`config.mk`:
```
export PLATFORM = asap7
export DESIGN_NAME = fifo_sync
export DESIGN_NICKNAME = d
export VERILOG_FILES = /design/src/rtl/fifo_sync.sv
export SDC_FILE = /design/constraint.sdc
export NUM_CORES = 1
export LEC_CHECK = 0
export ABC_CLOCK_PERIOD_IN_PS = 485
export BUFFER_PORTS_ARGS = -buffer_cell BUFx4_ASAP7_75t_R
export CORE_MARGIN = 1.2
export CORE_UTILIZATION = 67
export CORNER = TC
export CTS_CLUSTER_SIZE = 25
export DETAILED_ROUTE_END_ITERATION = 8
export GPL_TIMING_DRIVEN = 0
export PLACE_DENSITY = 0.93
export SKIP_CTS_REPAIR_TIMING = 1
export SLEW_MARGIN = 20
export SYNTH_ARGS = -nofsm -noshare
export SYNTH_HDL_FRONTEND = slang
export SYNTH_SLANG_ARGS = --single-unit
export TNS_END_PERCENT = 30
```
`constraint.sdc`:
```
# times in ps, capacitances in fF
create_clock -name clock -period 485 [get_ports clock]
set_input_delay 97 -clock clock [delete_from_list [all_inputs] [get_ports clock]]
set_output_delay 97 -clock clock [all_outputs]
set_load 1 [all_outputs]
```
`src/rtl/fifo_sync.sv`:
```
// -----------------------------------------------------------------------------
// fifo_sync
//   Single-clock show-ahead (first-word-fall-through) FIFO. The head word
//   is visible on q without a read request, so a consumer can inspect it
//   before deciding to pop.
//
// Handshake: a write is accepted on a rising clock edge when wrreq=1 and
//   (full=0 or rdreq=1). A read is accepted when rdreq=1 and empty=0.
//   Requests that are not accepted have no effect. There is no back-pressure
//   signal other than the full and empty flags.
//
// Ports:
//   clock  rising-edge clock
//   aclr   asynchronous active-high clear (pointers, count, flags)
//   data   write data, WIDTH bits
//   wrreq  write request
//   rdreq  read (pop) request
//   empty  registered, high when the FIFO holds 0 words
//   full   registered, high when the FIFO holds DEPTH words
//   q      head-of-queue word, 0 while empty
//   usedw  registered word count, 0..DEPTH
// -----------------------------------------------------------------------------
module fifo_sync #(
  parameter int WIDTH = 15,
  parameter int DEPTH = 16,
  localparam int AW   = $clog2(DEPTH)
) (
  input  logic             clock,
  input  logic             aclr,
  input  logic [WIDTH-1:0] data,
  input  logic             wrreq,
  input  logic             rdreq,
  output logic             empty,
  output logic             full,
  output logic [WIDTH-1:0] q,
  output logic [AW:0]      usedw
);

  localparam logic [AW:0] FULL_CNT = (AW+1)'(DEPTH);

  logic [WIDTH-1:0] storage [DEPTH];
  logic [AW-1:0]    wr_ptr;
  logic [AW-1:0]    rd_ptr;
  logic             wr_ok;
  logic             rd_ok;
  logic [AW:0]      usedw_next;

  // A write while full is still legal when a pop frees the head slot in
  // the same edge; a read while empty is always dropped, so a simultaneous
  // request on an empty FIFO behaves as a plain write.
  assign wr_ok = wrreq && (!full || rdreq);
  assign rd_ok = rdreq && !empty;

  always_comb begin
    usedw_next = usedw;
    case ({wr_ok, rd_ok})
      2'b10:   usedw_next = usedw + (AW+1)'(1);
      2'b01:   usedw_next = usedw - (AW+1)'(1);
      default: usedw_next = usedw;
    endcase
  end

  // Storage is deliberately not cleared; stale words are hidden because q
  // is forced to zero while empty.
  always_ff @(posedge clock) begin
    if (wr_ok) begin
      storage[wr_ptr] <= data;
    end
  end

  always_ff @(posedge clock or posedge aclr) begin
    if (aclr) begin
      wr_ptr <= '0;
      rd_ptr <= '0;
      usedw  <= '0;
      empty  <= 1'b1;
      full   <= 1'b0;
    end else begin
      if (wr_ok) begin
        wr_ptr <= wr_ptr + AW'(1);
      end
      if (rd_ok) begin
        rd_ptr <= rd_ptr + AW'(1);
      end
      usedw <= usedw_next;
      // Flags come from the next count so they line up with usedw.
      empty <= (usedw_next == '0);
      full  <= (usedw_next == FULL_CNT);
    end
  end

  always_comb begin
    q = '0;
    if (!empty) begin
      q = storage[rd_ptr];
    end
  end

endmodule

```
==> metrics.md <==
| Metric | Value |
|---|---|
| IO buf count | `39` |
| Slowest stage delay, CP | `59 ps` |
| Design Area, Final | `194.7 um^2` |
| Peak supply drop | `10.02 mV` |
| Most frequent cells in the layout | `240 x NAND2x1, 240 x DFFHQNx1, 138 x OA21x2` |
| CP arrival | `384 ps` |
| Multi-input combinational cell area | `83.56 um^2` |
| Mapped cell area | `175.5 um^2` |
| Worst slack, placed | `88.24 ps` |
| NetSw | `1.309 mW` |
| Final Cycle Share | `99.12%` |
| DRT iter0 DRCs | `478` |
| CP delay by family, top | `buffers and inverters` |
| Register area share after synthesis | `43.11%` |
| Drt pass-1 iters | `4` |
| Root buf cell | `BUFx4` |
| Hold Slack | `17.44 ps` |
| Actual slew at the worst max-slew pin | `133.9 ps` |
| H-tree Lvls | `1` |
| CTS Buffer Depth | `3` |
| Clk pwr share | `14.1%` |
| Nets@finish | `1,473` |
| Setup TNS | `0 ps` |
| TritonCTS Sinks | `255` |
| First-pass GRT wire length | `6309 um` |
| DR WL/cell | `2.697 um` |
| Leak Pwr | `165.1 nW` |
| Clk slew on worst S/H paths | `16 ps` |
| Area of the die | `345.4 um^2` |
| Sequential Power Share | `37.0%` |
| Largest net degree at the start of global routing | `16` |
| Worst setup margin | `4.246 ps` |
| GRT Total Usage | `14.45%` |
| Max Clock Freq | `2080 MHz` |
| Int Power | `2.568 mW` |
| Hpwl dp | `3089 um` |
| Post-DR vias/cell | `8.251` |
| Vias in the first global route | `11,700` |
| Core Area | `256.3 um^2` |
| Unrepaired setup endpoints after global routing | `true` |
| WL M2 | `1313 um` |
| Layout cell share with drive strength beyond 1 | `37.71%` |
| CP max FO | `10` |
| Syn Inst Count | `1,361` |
| YS warnings | `1` |
| TritonCTS Buffers | `30` |
| Vias post-DR | `13,160` |
| Clock Latency Late Sink | `103 ps` |
| Post-layout min period | `480.8 ps` |
| Starting Density | `68.47%` |
| Crit-path cells | `BUFx6f, BUFx12f, BUFx6f, NAND2x1, OA211x2, OA33x2, AND3x1, BUFx4` |
| ANT cells | `0` |
| Overflow after GRT | `0` |
| Die X | `18.59 um` |
| Worst setup SP type | `flop` |
| Sw frac | `33.77%` |
| Io pins | `41` |
| Most used flip-flop cell after synthesis | `DFFHQNx1` |
| M3 wire len | `2096 um` |
| Gate power share | `48.9%` |
| Post-synth ARST share | `5.882%` |
| TritonCTS clock tree | `done` |
| Critical path endpoint category | `output port` |
| Fin Clk Skew | `7.942 ps` |
| Max Transition Viols Final | `0` |
| Routed Antenna Nets | `0` |
| Post-DP Area | `183.5 um^2` |
| Rel. slew slack | `58.17%` |
| FP Rows | `59` |
| Max Cap Viol | `0` |
| Final-report hold violation count | `0` |
| Status | `finished clean` |
| Layout area overhead | `10.93%` |
| Critical Path Most Common Cell | `BUFx6f` |
| Cell Pwr Density | `19,910 nW/um^2` |
| Chip height | `18.59 um` |
| M4 routed WL | `739 um` |
| Final setup violation count | `0` |
| WS Path Type | `flop to output port` |
| Filler cell count | `1,163` |
| Drt drc | `0` |
| Register bit count reported by yosys | `255` |
| Avg Cell Area, Syn | `0.1290 um^2` |
| Register Area | `75.67 um^2` |
| Yosys cell types | `32` |
| Worst Path Buf+Inv | `4` |
| Routed WL | `4301 um` |
| Pwr Total | `3.877 mW` |
| Crit-path slowest cell | `DFFASRHQNx1` |
| CP Data Required Time | `388 ps` |
| Hold WC Path Type | `primary input to flop` |
| RePlAce Congestion | `0.6662` |
==> metrics by stage <==
stage	utilization [%]	std cells
CTS	74.88	1588
finish	75.95	1595
floorplan	-	1375
global placement	71.60	1532
detailed placement	71.60	1532
global route	75.95	1595
==> registers in the layout, indices dropped and copies added (netlist names) <==
signal,flops
usedw,5
full,1
wr_ptr,4
storage,240
empty,1
rd_ptr,4
==> Yosys cell counts (all sizes together) (2+ instances only) <==
master	number	area, um^2
DFFHQN	240	69.98
NAND2	240	21.00
AO21	138	12.35
INV	138	6.065
OA21	138	14.08
OA211	122	14.23
BUF	119	10.18
NOR2	78	6.823
AND3	57	5.453
OA33	30	4.374
DFFASRHQN	15	5.686
OR3	8	0.6998
AND2	6	0.6415
OAI21	6	0.6998
XNOR2	6	0.9623
OR2	5	0.4374
AND4	4	0.4082
XOR2	3	0.4811
AOI21	2	0.2333
==> cell families after synthesis <==
group           share of synthesized area (%)
compound gates                          26.34
simple gates                            20.33
buf+inv                                 9.254
flops                                   43.11
xor+xnor                               0.8224
fa+ha+maj                              0.1163
other cells                           0.02492
==> routing by layer <==
| layer | track usage [%] | up-vias | part of all wire (%) |
|---|---|---|---|
| M4 | 3.343 | 172 | 17 |
| M2 | 33.43 | 6955 | 31 |
| M3 | 30.26 | 1284 | 49 |
| M7 | 0 | - | 0 |
| M6 | 0 | 0 | 0.023 |
| M5 | 3.179 | 4 | 3.5 |
| M1 | - | 4745 | - |
==> area by class of cell <==
class | count | share of cell area, %
timing repair buffer | 46 | 2.419
tie | 15 | 0.3370
sequential | 255 | 38.86
tap | 118 | 1.767
clock inverter | 1 | 0.05242
inverter | 138 | 3.130
buffer | 118 | 6.215
clock buffer | 55 | 4.268
multi-input combinational | 848 | 42.92
timing repair inverter | 1 | 0.02995
==> worst min-delay path: stages <==
cell and delay [ps]:
BUFx6f 16, OAI21x1 11, NAND2x1 9
==> power groups by stage <==
stage                     Combinational [mW]  Clock, mW  Sequential [mW]
after global routing                    1.95      0.560             1.45
after detailed placement                1.78          0             1.46
after floorplan                         1.45          0             1.43
final                                   1.90      0.546             1.44
after CTS                               1.79      0.541             1.44
after global placement                  1.75          0             1.45
==> path summary, 6_finish.rpt <==
path	slack [ps]	cells past startpoint	startpoint	end
min	17	3	rdreq	usedw[1]$_DFF_PP0_
max in group asynchronous	390	2	aclr	empty$_DFF_PP1_
max	4	8	rd_ptr[0]$_DFFE_PP0P_	q[1]
max reg2reg	119	8	empty$_DFF_PP1_	full$_DFF_PP0_
min in group asynchronous	31	2	aclr	full$_DFF_PP0_
min reg2reg	66	2	storage[9][11]$_DFFE_PP_	storage[9][11]$_DFFE_PP_
Power figures use the tool's default switching activity.
